**config.mk**
```make
export PLATFORM = ihp-sg13g2
export DESIGN_NAME = adpll_pgm_master
export DESIGN_NICKNAME = d
export VERILOG_FILES = /design/src/rtl/adpll_pkg.sv /design/src/rtl/adpll_pgm_shadow.sv /design/src/rtl/adpll_pgm_master.sv
export SDC_FILE = /design/constraint.sdc
export NUM_CORES = 1
export LEC_CHECK = 0
export ABC_AREA = 1
export BUFFER_PORTS_ARGS = -buffer_cell sg13g2_buf_2
export CAP_MARGIN = 20
export CELL_PAD_IN_SITES_DETAIL_PLACEMENT = 1
export CELL_PAD_IN_SITES_GLOBAL_PLACEMENT = 2
export CORE_UTILIZATION = 35
export CTS_CLUSTER_DIAMETER = 40
export DETAILED_ROUTE_END_ITERATION = 6
export HOLD_SLACK_MARGIN = 0.03
export PLACE_DENSITY_LB_ADDON = 0.12
export SYNTH_ARGS = -nofsm -noshare
export SYNTH_HDL_FRONTEND = slang
export SYNTH_HIERARCHICAL = 1
export SYNTH_SLANG_ARGS = --single-unit
export TNS_END_PERCENT = 20
```
**constraint.sdc**
```tcl
create_clock -name clk -period 2.35 [get_ports clk]
set_clock_uncertainty 0.1 [all_clocks]
set_input_delay 0.47 -clock clk [delete_from_list [all_inputs] [get_ports clk]]
set_output_delay 0.47 -clock clk [all_outputs]
set_load 0.02 [all_outputs]
```
**src/rtl/adpll_pkg.sv**
```systemverilog
// Shared types and constants for the ADPLL programming-port master.
package adpll_pkg;

  localparam int PARAM_W  = 5;
  localparam int SEL_W    = 3;
  localparam int NPARAM   = 8;
  localparam int HOLD_DEF = 4;
  localparam int GAP_DEF  = 2;

  typedef enum logic [2:0] {
    S_IDLE,
    S_CLEAR,
    S_CLRGAP,
    S_SETUP,
    S_STROBE,
    S_HOLDGAP,
    S_DONE
  } pgm_state_t;

  // Index of the lowest set bit. Returns 0 for an empty mask, but callers
  // check for that case first.
  function automatic logic [SEL_W-1:0] lowest_set(input logic [NPARAM-1:0] m);
    lowest_set = '0;
    for (int i = NPARAM - 1; i >= 0; i--)
      if (m[i]) lowest_set = SEL_W'(i);
  endfunction

endpackage

```
**src/rtl/adpll_pgm_shadow.sv**
```systemverilog
// 8x5 shadow register file for the ADPLL loop parameters.
// The sequencer read port writes through: a write in the same cycle is
// visible immediately.
// The optional registered readback port is enabled by ADPLL_PGM_READBACK_EN.
module adpll_pgm_shadow
  import adpll_pkg::*;
(
  input  logic               clk,
  input  logic               rst,
  input  logic               we,
  input  logic [SEL_W-1:0]   waddr,
  input  logic [PARAM_W-1:0] wdata,
  input  logic [SEL_W-1:0]   raddr,
`ifdef ADPLL_PGM_READBACK_EN
  input  logic [SEL_W-1:0]   rb_addr,
  output logic [PARAM_W-1:0] rb_data,
`endif
  output logic [PARAM_W-1:0] rdata
);

  logic [NPARAM-1:0][PARAM_W-1:0] mem;

  // Table storage, cleared by reset.
  always_ff @(posedge clk) begin
    if (rst)     mem        <= '0;
    else if (we) mem[waddr] <= wdata;
  end

  // A write and a start can share a cycle, so bypass the pending write.
  assign rdata = (we && (waddr == raddr)) ? wdata : mem[raddr];

`ifdef ADPLL_PGM_READBACK_EN
  // Registered host readback with one cycle of latency. It is usable at any time.
  always_ff @(posedge clk) begin
    if (rst) rb_data <= '0;
    else     rb_data <= mem[rb_addr];
  end
`endif

endmodule

```
**src/rtl/adpll_pgm_master.sv**
```systemverilog
// Programming-port master. It replays selected shadow entries onto the
// ADPLL clr/pgm/param_sel/pgm_value port. Each write has guaranteed setup,
// HOLD-cycle strobe width and GAP-cycle hold time.
// Optional readback port: ADPLL_PGM_READBACK_EN.
module adpll_pgm_master
  import adpll_pkg::*;
#(
  parameter int HOLD = HOLD_DEF,
  parameter int GAP  = GAP_DEF
) (
  input  logic               clk,
  input  logic               rst,
  input  logic               wr_en,
  input  logic [SEL_W-1:0]   wr_addr,
  input  logic [PARAM_W-1:0] wr_data,
  input  logic               start,
  input  logic               clr_first,
  input  logic [NPARAM-1:0]  mask,
`ifdef ADPLL_PGM_READBACK_EN
  input  logic [SEL_W-1:0]   rd_addr,
  output logic [PARAM_W-1:0] rd_data,
`endif
  output logic               busy,
  output logic               done,
  output logic               err,
  output logic               clr,
  output logic               pgm,
  output logic [SEL_W-1:0]   param_sel,
  output logic [PARAM_W-1:0] pgm_value
);

  localparam logic [3:0] HOLD_CNT = 4'(HOLD - 1);
  localparam logic [3:0] GAP_CNT  = 4'(GAP - 1);

  pgm_state_t          st, st_n;
  logic [3:0]          cnt, cnt_n;
  logic [SEL_W-1:0]    idx, idx_n;
  logic [NPARAM-1:0]   mask_q, mask_n;
  logic                adv, sh_we, busy_st;
  logic [PARAM_W-1:0]  rd_val;

  logic                busy_n, done_n, err_n, clr_n, pgm_n;
  logic [SEL_W-1:0]    param_sel_n;
  logic [PARAM_W-1:0]  pgm_value_n;

  adpll_pgm_shadow u_shadow (
    .clk     (clk),
    .rst     (rst),
    .we      (sh_we),
    .waddr   (wr_addr),
    .wdata   (wr_data),
    .raddr   (idx_n),
`ifdef ADPLL_PGM_READBACK_EN
    .rb_addr (rd_addr),
    .rb_data (rd_data),
`endif
    .rdata   (rd_val)
  );

  // DONE already shows busy low, so DONE accepts host traffic as IDLE does.
  assign busy_st = (st != S_IDLE) && (st != S_DONE);

  // Next-state logic plus the next values of the registered outputs.
  always_comb begin
    st_n   = st;
    cnt_n  = cnt;
    idx_n  = idx;
    mask_n = mask_q;
    adv    = 1'b0;
    sh_we  = 1'b0;
    case (st)
      S_IDLE, S_DONE: begin
        sh_we = wr_en;
        st_n  = S_IDLE;
        if (start) begin
          mask_n = mask;
          if (clr_first) begin
            st_n  = S_CLEAR;
            cnt_n = HOLD_CNT;
          end else begin
            adv = 1'b1;
          end
        end
      end
      S_CLEAR: begin
        if (cnt == '0) begin
          st_n  = S_CLRGAP;
          cnt_n = GAP_CNT;
        end else cnt_n = cnt - 4'd1;
      end
      S_CLRGAP: begin
        if (cnt == '0) adv = 1'b1;
        else           cnt_n = cnt - 4'd1;
      end
      S_SETUP: begin
        st_n  = S_STROBE;
        cnt_n = HOLD_CNT;
      end
      S_STROBE: begin
        if (cnt == '0) begin
          st_n  = S_HOLDGAP;
          cnt_n = GAP_CNT;
        end else cnt_n = cnt - 4'd1;
      end
      S_HOLDGAP: begin
        if (cnt == '0) adv = 1'b1;
        else           cnt_n = cnt - 4'd1;
      end
      default: st_n = S_IDLE;
    endcase

    // Visited bits are retired from the mask, so the index only ever moves
    // upward and cannot wrap past entry 7.
    if (adv) begin
      if (mask_n != '0) begin
        st_n         = S_SETUP;
        idx_n        = lowest_set(mask_n);
        mask_n[idx_n] = 1'b0;
      end else begin
        st_n = S_DONE;
      end
    end

    busy_n      = (st_n != S_IDLE) && (st_n != S_DONE);
    done_n      = (st_n == S_DONE);
    clr_n       = (st_n == S_CLEAR);
    pgm_n       = (st_n == S_STROBE);
    err_n       = busy_st && (start || wr_en);
    param_sel_n = '0;
    pgm_value_n = '0;
    if (st_n == S_SETUP) begin
      param_sel_n = idx_n;
      pgm_value_n = rd_val;
    end else if ((st_n == S_STROBE) || (st_n == S_HOLDGAP)) begin
      param_sel_n = param_sel;
      pgm_value_n = pgm_value;
    end
  end

  // State, counters and registered port outputs.
  always_ff @(posedge clk) begin
    if (rst) begin
      st        <= S_IDLE;
      cnt       <= '0;
      idx       <= '0;
      mask_q    <= '0;
      busy      <= 1'b0;
      done      <= 1'b0;
      err       <= 1'b0;
      clr       <= 1'b0;
      pgm       <= 1'b0;
      param_sel <= '0;
      pgm_value <= '0;
    end else begin
      st        <= st_n;
      cnt       <= cnt_n;
      idx       <= idx_n;
      mask_q    <= mask_n;
      busy      <= busy_n;
      done      <= done_n;
      err       <= err_n;
      clr       <= clr_n;
      pgm       <= pgm_n;
      param_sel <= param_sel_n;
      pgm_value <= pgm_value_n;
    end
  end

endmodule

```
# Word-level counts from Yosys, hierarchy flattened
# Cells that the tools add are included.
[totals]
regBits = 71
out_inout_bits = 13
wordCells = 108
[op_classes]
add_sub_neg = 1
order_cmp = 5
eq_ne = 18
n_mux = 45
bitwise = 2
n_reduce_logical = 18
[ops]
columns = ["cell", "n"]
rows = [
  ["$mux W3", 18],
  ["$bwmux W40", 1],
  ["$mux W8", 4],
  ["$mux W5", 5],
  ["$eq A3 B3 Y1 const B", 6],
  ["$mux W4", 4],
  ["$pmux W4 S4", 1],
  ["$bmux W5 S3", 1],
  ["$demux W5 S3", 1],
  ["$pmux W3 S5", 1],
  ["$lt A3 B4 Y1 const B", 3],
  ["$eq A3 B2 Y1 const B", 3],
  ["$and A8 B8 Y8", 1],
  ["$ne A2 B2 Y1 const B", 4],
  ["$not A8 Y8", 1],
  ["$reduce_bool A8 Y1", 1],
  ["$mux W1", 7],
  ["$eq A3 B1 Y1 const B", 2],
  ["$ge A3 B1 Y1 const B", 2],
  ["$logic_and A1 B1 Y1", 6],
  ["$ne A3 B3 Y1 const B", 2],
  ["$reduce_bool A3 Y1", 2],
  ["$reduce_or A2 Y1", 3],
  ["$logic_not A4 Y1", 1],
  ["other kinds (8)", 9],
]

# Depth between registers and ports, before layout
# Gate-level depths: netlist of the first run.
[depth]
ltp_word = 21
mapped_depth = 23
ltp_nobuf = 22

# Modules after synthesis
# Netlist of the first run, hierarchy kept.
[modules_own_cells]
columns = ["mod", "n_inst", "cells_each", "area_each_um2", "seq_area_each_um2"]
rows = [
  ["adpll_pgm_shadow", 1, 299, 4184.0, 1959.6],
  ["adpll_pgm_master", 1, 200, 2980.8, 1518.7],
]

# Worst setup path before layout of the first run
# No wires, ideal clock.
[synth_path]
path_kind = "input -> register"
startpoint = "in start"
endpoint = "reg pgm_value[1]"
arrival_ns = 1.830
required_time_ns = 2.126
slack_ns = 0.297
cell_stages = 18
path_buffers = 3
cell_sequence = "nand3_1 > buf_4 > o21ai_1 > nand2_2 > nor2_1 > nand2_1 > nand2_2 > nand2_1 > nand2_1 > buf_8 > buf_8 > nand2b_1 > nand2_1 > nand3_1 > nand3_1 > nand2_1 > a22oi_1 > nor2_1"
[synth_via]
elab_chain_len = 18
[synth_lines]
columns = ["element", "line", "source"]
rows = [
  ["start, declared", "adpll_pgm_master.sv:16", "input logic start,"],
  ["$mux W8", "adpll_pgm_master.sv:75", "if (start) begin"],
  ["$mux W8", "adpll_pgm_master.sv:71", "case (st)"],
  ["$mux W3 (8 in a row)", "adpll_pkg.sv:25", "if (m[i]) lowest_set = SEL_W'(i);"],
  ["$mux W3", "adpll_pgm_master.sv:115", "if (mask_n != '0) begin"],
  ["$mux W3", "adpll_pgm_master.sv:114", "if (adv) begin"],
  ["$mux W3", "adpll_pgm_master.sv:115", ""],
  ["$mux W3 *", "adpll_pgm_master.sv:114", ""],
  ["named net idx_n[0]", "adpll_pgm_master.sv:37", "logic [SEL_W-1:0] idx, idx_n;"],
  ["$bmux W5 S3 or $eq A3 B3 Y1 (tied branches)", "adpll_pgm_shadow.sv:30", "assign rdata = (we && (waddr == raddr)) ? wdata : mem[raddr];"],
  ["$mux W5 (not written as such) or $logic_and A1 B1 Y1 (tied branches)", "adpll_pgm_shadow.sv:30", ""],
  ["$mux W5 *", "adpll_pgm_shadow.sv:30", ""],
  ["named net rd_val[1]", "adpll_pgm_master.sv:40", "logic [PARAM_W-1:0] rd_val;"],
  ["$mux W5 *", "adpll_pgm_master.sv:131", "if (st_n == S_SETUP) begin"],
  ["end signal, assigned", "adpll_pgm_master.sv:165", "pgm_value <= pgm_value_n;"],
  ["end, declared", "adpll_pgm_master.sv:29", "output logic [PARAM_W-1:0] pgm_value"],
]
# The timed path passes the listed nets; every way through them passes the cells marked *. The select of a mux whose other input is x is not followed.
# A chain may end at the register's enable or synchronous reset.

# Worst setup path after layout of the first run
[layout_path]
startpoint = "reg st[2]"
endpoint = "reg pgm_value[0]"
[layout_via]
elab_chain_len = 19
[layout_lines]
columns = ["element", "line", "source"]
rows = [
  ["start, declared", "adpll_pgm_master.sv:35", "pgm_state_t st, st_n;"],
  ["start signal, assigned", "adpll_pgm_master.sv:155", "st <= st_n;"],
  ["$eq A3 B3 Y1 or $logic_not A3 Y1 (tied branches)", "adpll_pgm_master.sv:71", ""],
  ["$reduce_or A2 Y1", "adpll_pgm_master.sv:71", ""],
  ["$mux W8", "adpll_pgm_master.sv:71", ""],
  ["$mux W3 (8 in a row)", "adpll_pkg.sv:25", ""],
  ["$mux W3", "adpll_pgm_master.sv:115", ""],
  ["$mux W3", "adpll_pgm_master.sv:114", ""],
  ["$mux W3", "adpll_pgm_master.sv:115", ""],
  ["$mux W3 *", "adpll_pgm_master.sv:114", ""],
  ["named net idx_n[0]", "adpll_pgm_master.sv:37", ""],
  ["$bmux W5 S3 or $eq A3 B3 Y1 (tied branches)", "adpll_pgm_shadow.sv:30", ""],
  ["$mux W5 (not written as such) or $logic_and A1 B1 Y1 (tied branches)", "adpll_pgm_shadow.sv:30", ""],
  ["$mux W5 *", "adpll_pgm_shadow.sv:30", ""],
  ["named net rd_val[0]", "adpll_pgm_master.sv:40", ""],
  ["$mux W5 *", "adpll_pgm_master.sv:131", ""],
]
# Marks and branches as above.

==> results of run 1 <==
==> placed cells by master (no fill, tap or decap), types with 7 or more instances in the layout <==
| cell | n |
|---|---|
| buf_8 | 7 |
| buf_1 | 70 |
| buf_16 | 16 |
| inv_1 | 66 |
| buf_2 | 36 |
| nor2b_1 | 9 |
| tiehi | 71 |
| dfrbpq_1 | 68 |
| o21ai_1 | 57 |
| nor2_1 | 30 |
| nand2_2 | 19 |
| nand2b_1 | 15 |
| nand2_1 | 71 |
| a21oi_1 | 56 |
| nand3_1 | 47 |
==> through the flow <==
| step | cell area (um2) | hold slack, ns | power [W] |
|---|---|---|---|
| detailed placement | 8174 | 0.1809 | 0.003695 |
| finish | 9235 | 0.1907 | 0.005307 |
| global route | 9235 | 0.2126 | 0.005639 |
| floorplan | 7666 | 0.1668 | 0.003174 |
| global placement | 8174 | 0.1775 | 0.003660 |
| CTS | 8994 | 0.1895 | 0.005196 |
==> state kept, by name, indices dropped and copies added, names as in the netlist <==
register      count
err               1
cnt               4
idx               3
st                3
mask_q            8
pgm_value         5
clr               1
busy              1
u_shadow/mem     40
done              1
pgm               1
param_sel         3
==> repair_timing <==
item | 4_1_cts | 5_1_grt
setup buffers | 2 | 22
pin swaps | 1 | 18
gates resized for setup | 0 | 21
gates cloned | 0 | 0
setup endpoints to repair | 5 | 5
==> final cells by class <==
| cell class | instances | area (um2) | area share [%] |
|---|---|---|---|
| sequential | 71 | 3484 | 37.72 |
| multi-input combinational | 335 | 3003 | 32.51 |
| timing repair buffer | 115 | 1020 | 11.04 |
| clock buffer | 17 | 749.3 | 8.114 |
| tie | 71 | 515.3 | 5.580 |
| inverter | 67 | 415.5 | 4.499 |
| clock inverter | 9 | 48.99 | 0.5305 |
==> power groups by stage <==
stage / registers, W / clock network (W) / logic [W]
after floorplan: 0.00204 / 0 / 0.00113
after CTS: 0.00202 / 0.00149 / 0.00168
after global placement: 0.00203 / 0 / 0.00163
after detailed placement: 0.00203 / 0 / 0.00166
after global routing: 0.00203 / 0.00155 / 0.00206
final: 0.00202 / 0.00146 / 0.00183
==> worst max path at each step <==
stage / end / cells after the start / slack (ns)
6_report: pgm_value[0] / 21 / 0.12
5_1_grt: pgm_value[4] / 23 / -0.12
4_1_cts: pgm_value[4] / 20 / 0.04
3_5_place_dp: pgm_value[3] / 19 / -0.1
3_3_place_gp: pgm_value[4] / 19 / -0.02
2_1_floorplan: pgm_value[1] / 18 / 0.30
==> cell families after synthesis <==
family                    share of synthesized area, %
and+or+nand+nor                                  24.92
DFF                                              48.55
AOI/OAI and AO/OA                                16.00
xor gates and xnor gates                        0.4052
other                                           0.2026
buffers and inverters                            9.927
==> routing by layer <==
layer / vias up / part of all wire (%)
Metal1: 1979 / -
Metal4: 0 / 0.94
Metal3: 33 / 45
Metal5: - / 0
Metal2: 1596 / 54
==> critical path: cells and delay by family (launching register included) <==
family | cells | cell delay [ns]
simple gates | 13 | 1.07
compound gates | 3 | 0.34
buf+inv | 5 | 0.38
flops | 1 | 0.20
==> results.py, run 1 <==
metrics = {
    "placed_design": {
        "place_congestion": 0.4679,
        "dp_cells": 635,
        "io_buffers": 33,
        "place_hpwl_mm": 12.19,
        "place_ws_ns": -0.09929,
    },
    "yosys": {
        "synthCells": 499,
        "synth.yosys.seq_area_share_pct": 48.55,
        "synthMostInstantiatedCell": "nand2_1",
        "synth_top_area_cell": "dfrbpq_1",
        "synth.avg_cell_area_um2": 14.36,
        "synthTopCellsByArea": "dfrbpq_1, nand2_1, o21ai_1, a21oi_1, nand3_1",
        "synth_cell_types": 28,
        "ys.flop_type": "dfrbpq_1",
        "yosys_warnings": 4,
        "synth_common_cells": "nand2_1, dfrbpq_1, inv_1",
        "synth_top_area_share_pct": 48.55,
        "synth-seq-cells": 71,
        "synth_area_um2": 7165,
    },
    "layout": {
        "diodes": 0,
        "area_growth_pct": 28.89,
        "nets": 699,
        "drive_gt1_share_pct": 15.91,
        "filler_cell_count": 1443,
        "final_cells": 685,
        "post-route-util_pct": 46.32,
    },
    "die": {
        "die_x_um": 178.1,
        "core_um2": 19940,
        "dieArea_um2": 31710,
        "ios": 34,
        "start_util_pct": 35.94,
        "dieHeight_um": 178.1,
        "std_cell_rows": 37,
        "tap_cells": 0,
    },
    "power_and_ir_drop": {
        "p_leak_nw": 653.3,
        "seqPwrFrac_pct": 38.0,
        "switching_share_pct": 29.58,
        "p_int_w": 0.003736,
        "p_sw_w": 0.001570,
        "p_clk_share_pct": 27.5,
        "comb_power_share_pct": 34.5,
        "power.density_nw_per_um2": 574.7,
        "peakVddDrop_mv": 10.52,
    },
    "min_path": {
        "timing.hold.worst.start": "u_shadow/mem[34]",
        "hold_depth": 2,
        "hp-class": "reg2reg",
        "hold_end": "u_shadow/mem[34]",
    },
    "clock_tree": {
        "clockBufferDepth": 2,
        "cts-hold-fix-buffers": 0,
        "clock_latency_ns": 0.30,
        "cts_tree": "done",
        "root_buffer": "buf_8",
        "clkTransAtPathRegs_ns": 0.03,
        "clock-sinks": 71,
        "cts-buffers-inserted": 17,
        "cts_max_level": 4,
    },
    "setup_path": {
        "cp-startpoint": "st[2]",
        "reg2reg_from": "st[2]",
        "cp.arrival_ns": 2.29,
        "r2r_cells": 21,
        "start_kind": "flip-flop",
        "path_class": "reg2reg",
        "crit_path_max_fanout": 8,
        "cp.required_ns": 2.41,
        "crit_chain": "inv_4 -> a21oi_2 -> nand3_1 -> buf_4 -> buf_8 -> o21ai_1 -> nand2_2 -> nor2_2 -> nand2_2 -> nand2_2 -> nand2_2 -> nand2_2 -> buf_8 -> nor2_1 -> nor3_2 -> nand2_2 -> inv_4 -> nand2_1 -> nand2_1 -> a22oi_1 -> nor2_1",
        "reg2reg_slack_ns": 0.12,
        "crit_path_end_kind": "flip-flop",
        "cpPeakStageDelay_ns": 0.20,
        "cpMostUsedCell": "nand2_2",
        "cp_slowest_cell": "dfrbpq_2",
        "timing.rr.end": "pgm_value[0]",
    },
    "routing": {
        "drc_errors": 0,
        "vias": 3608,
        "dr_wl_metal3_mm": 7.030,
        "wl_metal2_mm": 8.384,
        "metal4_length_um": 147,
        "routed_wl_mm": 15.56,
        "drt_iter0_markers": 178,
        "routedWlPerCell_um": 22.72,
        "via_per_inst": 5.267,
        "ant_nets": 0,
        "drt_first_pass_iters": 6,
    },
    "global_route": {
        "grtUsagemetal2_pct": 16.40,
        "antenna_found_initial": 0,
        "grt_pass1_wl_mm": 24.44,
        "grt_usage_pct": 6.918,
        "grt_busiest_layer": "Metal2",
        "metal4_usage_pct": 0,
        "use_metal3_pct": 11.71,
        "grt_max_degree": 17,
        "first_global_vias": 3834,
        "grt_overflow_total": 0,
    },
    "sta": {
        "layout_min_cycle_time_ns": 2.227,
        "drv_fanout": 1,
        "max_slew_margin_pct": 88.57,
        "slew_violations": 0,
        "setup_slack_ns": 0.1232,
        "max_slew.worst_pin.slew_ns": 0.2867,
        "setup_viol": 0,
        "timing.fmax_mhz": 449.1,
        "final-hold-violation-count": 0,
        "rsz0062_at_grt": "yes",
        "tns_ns": 0,
        "period_share_pct": 94.76,
    },
    "run_status": {
        "status": "complete, but fails checks",
        "violations": "fanout limit",
    },
    "run": {
        "cap_violations": 0,
    },
}
(Power assumes the default switching activity.)
==> inputs of run 2 (changes only) <==
--- a/config.mk
+++ b/config.mk
@@ -10,7 +10,7 @@
 export CAP_MARGIN = 20
 export CELL_PAD_IN_SITES_DETAIL_PLACEMENT = 1
 export CELL_PAD_IN_SITES_GLOBAL_PLACEMENT = 2
-export CORE_UTILIZATION = 35
+export CORE_UTILIZATION = 39
 export CTS_CLUSTER_DIAMETER = 40
 export DETAILED_ROUTE_END_ITERATION = 6
 export HOLD_SLACK_MARGIN = 0.03
==> run 2 against run 1 <==
Against the previous run: the flow still finishes with violations (fanout limit); critical path depth is 1 lower; clock power decreased by 39%; die area fell by 8.3%; register-to-register slack lost 0.04 ns; cell area down 3.0%; combinational power rose by 5%; largest power group unchanged.
==> results.py, run 2 (same netlist as run 1, synthesis figures left out) <==
metrics = {
    "run_status": {
        "status": "complete, but fails checks",
        "violations": "fanout limit",
    },
    "power_and_ir_drop": {
        "peakVddDrop_mv": 7.768,
        "power.density_nw_per_um2": 539.6,
        "p_sw_w": 0.001550,
        "p_leak_nw": 525.2,
        "p_int_w": 0.003282,
        "comb_power_share_pct": 40.0,
        "seqPwrFrac_pct": 41.7,
        "switching_share_pct": 32.07,
        "p_clk_share_pct": 18.3,
        "total_power_w": 0.004832,
    },
    "sta": {
        "drv_fanout": 1,
        "timing.fmax_mhz": 442.1,
        "period_share_pct": 96.25,
        "setup_viol": 0,
        "rsz0062_at_grt": "yes",
        "slew_violations": 0,
        "tns_ns": 0,
        "max_slew.worst_pin.slew_ns": 0.2529,
        "layout_min_cycle_time_ns": 2.262,
        "final-hold-violation-count": 0,
        "max_slew_margin_pct": 89.91,
    },
    "placed_design": {
        "dp_cells": 635,
        "place_hpwl_mm": 12.00,
        "placed_cell_area_um2": 8156,
        "io_buffers": 33,
        "place_congestion": 0.4821,
    },
    "routing": {
        "routed_wl_mm": 15.61,
        "drt_iter0_markers": 139,
        "drc_errors": 0,
        "drt_first_pass_iters": 4,
        "vias": 3641,
        "ant_nets": 0,
        "via_per_inst": 5.308,
        "routedWlPerCell_um": 22.76,
    },
    "run": {
        "cap_violations": 0,
    },
    "global_route": {
        "grt_pass1_wl_mm": 24.27,
        "grt_overflow_total": 0,
        "grt_usage_pct": 7.404,
        "grt_max_degree": 17,
        "first_global_vias": 3846,
        "antenna_found_initial": 0,
    },
    "die": {
        "std_cell_rows": 35,
        "dieHeight_um": 170.5,
        "start_util_pct": 40.15,
        "tap_cells": 0,
        "core_um2": 17840,
        "dieArea_um2": 29090,
        "die_x_um": 170.5,
        "ios": 34,
    },
    "layout": {
        "final-seq-area_um2": 3484,
        "diodes": 0,
        "reg_top3": "u_shadow/mem (40), mask_q (8), pgm_value (5)",
        "multi_input_area_um2": 3028,
        "design_area_um2": 8956,
        "post-route-util_pct": 50.19,
        "area_growth_pct": 24.99,
        "filler_cell_count": 1331,
        "drive_gt1_share_pct": 17.35,
        "final_cell_mix": "tiehi, dfrbpq_1, inv_1, buf_1, nand2_1",
        "regMostFlops": "u_shadow/mem",
        "mostFrequentLayoutCell": "tiehi",
        "largest_reg_flops": 40,
        "nets": 700,
        "final_cells": 686,
    },
    "min_path": {
        "hp-class": "reg2reg",
    },
    "clock_tree": {
        "clock-sinks": 71,
        "root_buffer": "buf_4",
        "cts_max_level": 4,
        "clock_latency_ns": 0.34,
        "cts_tree": "done",
        "clockBufferDepth": 2,
        "cts-buffers-inserted": 17,
        "clkTransAtPathRegs_ns": 0.03,
    },
    "setup_path": {
        "crit_path_end_kind": "flip-flop",
        "cp_slowest_cell": "dfrbpq_2",
        "cp.arrival_ns": 2.37,
        "crit_chain": "inv_4 -> a21oi_2 -> nand3_1 -> buf_4 -> buf_8 -> o21ai_1 -> nand2_2 -> buf_8 -> nor3_2 -> nand2_2 -> nand2_2 -> buf_8 -> buf_2 -> nor2b_2 -> nand2_1 -> nand3_1 -> nand3_1 -> nand2_1 -> a22oi_1 -> nor2_1",
        "crit_path_max_fanout": 8,
        "cpPeakStageDelay_ns": 0.22,
        "start_kind": "flip-flop",
        "cp.required_ns": 2.46,
        "path_class": "reg2reg",
    },
}
-- run 2: cell types whose count changed in the layout (fill, tap and decap cells not counted), moves of 2 or more --
cell     previous run  this run
inv_2               5         3
nand2_2            19        24
buf_8               7        24
buf_2              36        38
buf_16             16         0
buf_1              70        67
nand2_1            71        66
-- run 2: per-layer routing --
layer	share of wire [%]	track usage, %	wire length [um]
Metal5	0	0	0
Metal2	56	18.10	8668
Metal4	0.95	0	149
Metal3	44	12.12	6791
-- run 2: area by class of cell --
cell class	count	share of cell area (%)
Clock buffer	17	4.376
Clock inverter	9	0.5470
Inverter	67	4.741
Multi-Input combinational cell	335	33.81
Sequential cell	71	38.90
Tie cell	71	5.754
Timing Repair Buffer	116	11.87
-- run 2: path summary, 6_finish.rpt --
path                     from          endpoint  slack, ns  depth (start not counted)
max                     st[2]      pgm_value[3]       0.09                         20
min          u_shadow/mem[15]  u_shadow/mem[15]       0.19                          2
max reg2reg             st[2]      pgm_value[3]       0.09                         20
min reg2reg  u_shadow/mem[15]  u_shadow/mem[15]       0.19                          2
-- run 2: power by group through the flow --
stage	Sequential, W	Combinational (W)	Clock [W]
global route	0.00203	0.00216	0.000969
detailed placement	0.00203	0.00166	0
CTS	0.00201	0.00168	0.000911
finish	0.00202	0.00193	0.000886
floorplan	0.00204	0.00113	0
global placement	0.00203	0.00163	0
-- run 2: per-stage QoR --
stage / worst slack, ns / hold slack [ns]
finish: 0.08814 / 0.1920
global placement: -0.007410 / 0.1798
CTS: 0.003327 / 0.1910
detailed placement: -0.1128 / 0.1820
floorplan: 0.2965 / 0.1668
global route: -0.08248 / 0.1820
-- run 2: what timing repair did --
item,4_1_cts,5_1_grt
setup buffers,1,24
endpoints found under the setup margin,5,5
pin swaps,1,31
gates resized for setup,0,40
hold buffers,0,0
-- run 2: worst max-delay path: cells and delay by family (launching register included) --
family / cells / cell delay [ns]
AO/OA/AOI/OAI: 3 / 0.38
buffers and inverters: 6 / 0.50
flip-flops: 1 / 0.22
AND/OR/NAND/NOR: 11 / 0.93
==> inputs of run 3 (changes only) <==
==> constraint.sdc (replaced) <==
create_clock -name clk -period 2.35 [get_ports clk]
set_clock_uncertainty 0.1 [all_clocks]
set_input_delay 0 -clock clk [delete_from_list [all_inputs] [get_ports clk]]
set_output_delay 0 -clock clk [all_outputs]
set_load 0.02 [all_outputs]
==> run 3 against run 2 <==
Against the previous run: the flow still finishes with violations (fanout limit); sequential share of layout area decreased by 1.5 points; global-route usage up 0.11 points; clock power fell by 0.9%; sequential cell count is the same; largest power group unchanged; worst hold slack got worse by 0.068 ns; final cell count is 3.9% higher; largest cell class unchanged.
==> results.py, run 3 (same netlist as run 1, synthesis figures left out) <==
metrics = {
    "layout": {
        "area_growth_pct": 30.06,
        "diodes": 0,
        "drive_gt1_share_pct": 15.15,
        "nets": 727,
        "final_cell_mix": "tiehi, buf_1, inv_1, nand2_1, dfrbpq_1",
        "largest_reg_flops": 40,
        "design_area_um2": 9319,
        "regMostFlops": "u_shadow/mem",
        "reg_top3": "u_shadow/mem (40), mask_q (8), pgm_value (5)",
        "final_cells": 713,
    },
    "setup_path": {
        "cpPeakStageDelay_ns": 0.22,
        "reg2reg_from": "st[2]",
        "reg2reg_slack_ns": 0.09,
        "cp.arrival_ns": 2.37,
        "path_buf_inv": 6,
        "crit_path_max_fanout": 8,
        "r2r_cells": 25,
        "start_kind": "flip-flop",
        "cp_slowest_cell": "dfrbpq_2",
        "cp.required_ns": 2.46,
        "timing.rr.end": "pgm_value[0]",
        "cpMostUsedCell": "nand2_1",
        "crit_family": "simple AND/OR/NAND/NOR gates",
        "crit_path_end_kind": "flip-flop",
        "path_class": "reg2reg",
    },
    "placed_design": {
        "placed_cell_area_um2": 8041,
        "io_buffers": 33,
        "place_hpwl_mm": 11.90,
        "place_congestion": 0.4825,
        "dp_cells": 622,
    },
    "sta": {
        "layout_min_cycle_time_ns": 2.260,
        "period_share_pct": 96.19,
        "timing.fmax_mhz": 442.4,
        "whs_ns": 0.1244,
        "max_slew_margin_pct": 89.78,
        "drv_fanout": 1,
        "rsz0062_at_grt": "yes",
        "slew_violations": 0,
        "setup_viol": 0,
        "max_slew.worst_pin.slew_ns": 0.2563,
        "final-hold-violation-count": 0,
    },
    "routing": {
        "ant_nets": 0,
        "routed_wl_mm": 15.82,
        "vias": 3749,
        "drc_errors": 0,
        "drt_iter0_markers": 163,
        "routedWlPerCell_um": 22.19,
        "via_per_inst": 5.258,
        "drt_first_pass_iters": 4,
    },
    "global_route": {
        "grt_max_degree": 17,
        "grt_usage_pct": 7.517,
        "antenna_found_initial": 0,
        "first_global_vias": 3982,
        "grt_overflow_total": 0,
        "grt_pass1_wl_mm": 24.80,
    },
    "die": {
        "start_util_pct": 40.15,
        "dieArea_um2": 29090,
        "die_x_um": 170.5,
        "std_cell_rows": 35,
        "core_um2": 17840,
        "ios": 34,
        "tap_cells": 0,
        "dieHeight_um": 170.5,
    },
    "clock_tree": {
        "clock_latency_ns": 0.33,
        "clock-sinks": 71,
        "cts_tree": "done",
        "clkTransAtPathRegs_ns": 0.03,
        "clockBufferDepth": 2,
        "root_buffer": "buf_4",
        "cts_max_level": 4,
        "cts-buffers-inserted": 17,
    },
    "run": {
        "cap_violations": 0,
    },
    "run_status": {
        "violations": "fanout limit",
        "status": "complete, but fails checks",
    },
    "min_path": {
        "hold_depth": 3,
        "hp-class": "in2reg",
        "timing.hold.worst.start": "rst",
        "hold_end": "param_sel[0]",
    },
    "power_and_ir_drop": {
        "seqPwrFrac_pct": 42.4,
        "switching_share_pct": 31.95,
        "p_int_w": 0.003228,
        "p_sw_w": 0.001516,
        "comb_power_share_pct": 39.1,
        "p_leak_nw": 512.0,
        "power.density_nw_per_um2": 509.1,
        "peakVddDrop_mv": 7.262,
        "p_clk_share_pct": 18.5,
    },
}
[run 3: cell count changes in the layout (fill, tap and decap cells not counted), sizes merged]
cell and delta:
buf -1, dlygate4sd3 +28
[run 3: worst max-delay path by stage]
stage | start | to | cells after the start
after floorplan | st[2] | pgm_value[1] | 20
after global placement | st[2] | pgm_value[2] | 19
after detailed placement | st[2] | pgm_value[2] | 18
after CTS | st[0] | pgm_value[4] | 20
after global routing | st[2] | pgm_value[3] | 25
final | st[2] | pgm_value[0] | 25
[run 3: per-layer routing]
layer / routed length, um / track usage, % / up-vias
Metal3: 7014 / 12.48 / 39
Metal5: 0 / 0 / -
Metal4: 156 / 0 / 0
Metal1: - / - / 2025
Metal2: 8651 / 18.14 / 1685
[run 3: what timing repair did]
item                                    in CTS  in global routing
pin swaps                                    4                 21
endpoints found under the setup margin       5                  5
endpoints found under the hold margin       63                  0
hold buffers                                29                  0
gates resized for setup                      3                 23
setup buffers                                4                 33
[run 3: cell type report]
cell class	count	area, um2
clock inverters	9	48.99
flip-flops and latches	71	3484
tie cells	71	515.3
inverters	67	404.6
multi-input cells	335	3008
repair buffers	143	1466
fillers	1283	8526
clock buffers	17	391.9
[run 3: per-stage QoR]
stage / setup slack [ns] / util (%) / power, W / TNS [ns]
global placement: -0.02053 / 45.06 / 0.003572 / -0.03699
floorplan: 0.3719 / - / 0.003174 / 0
global route: -0.1083 / 52.22 / 0.005058 / -0.4112
finish: 0.08957 / 52.22 / 0.004744 / 0
CTS: 0.003593 / 50.40 / 0.004559 / 0
detailed placement: -0.07386 / 45.06 / 0.003609 / -0.2699
[run 3: worst register-to-register path: stages, from the launching register on]
cell and delay, ns:
dfrbpq_2 0.22, inv_4 0.03, a21oi_2 0.11, nand3_1 0.14, buf_8 0.12, buf_1 0.08
nand2b_1 0.07, nand2_2 0.07, nand2_1 0.04, nand2_1 0.05, nand2_1 0.04, nand2_1 0.06
nand2_2 0.04, nand2_2 0.05, nand3_1 0.07, nand2_1 0.10, buf_8 0.10, inv_4 0.05
o21ai_1 0.08, nor2_2 0.08, nand2_2 0.12, buf_1 0.10, nand3_1 0.04, nand2_1 0.06
a22oi_1 0.08, nor2_1 0.04
[run 3: power groups by stage]
| stage | Sequential (W) | Clock [W] | Combinational (W) |
|---|---|---|---|
| 6_report | 0.00201 | 0.000878 | 0.00185 |
| 2_1_floorplan | 0.00204 | 0 | 0.00113 |
| 5_1_grt | 0.00203 | 0.000956 | 0.00208 |
| 3_3_place_gp | 0.00203 | 0 | 0.00155 |
| 4_1_cts | 0.00201 | 0.000899 | 0.00165 |
| 3_5_place_dp | 0.00203 | 0 | 0.00158 |
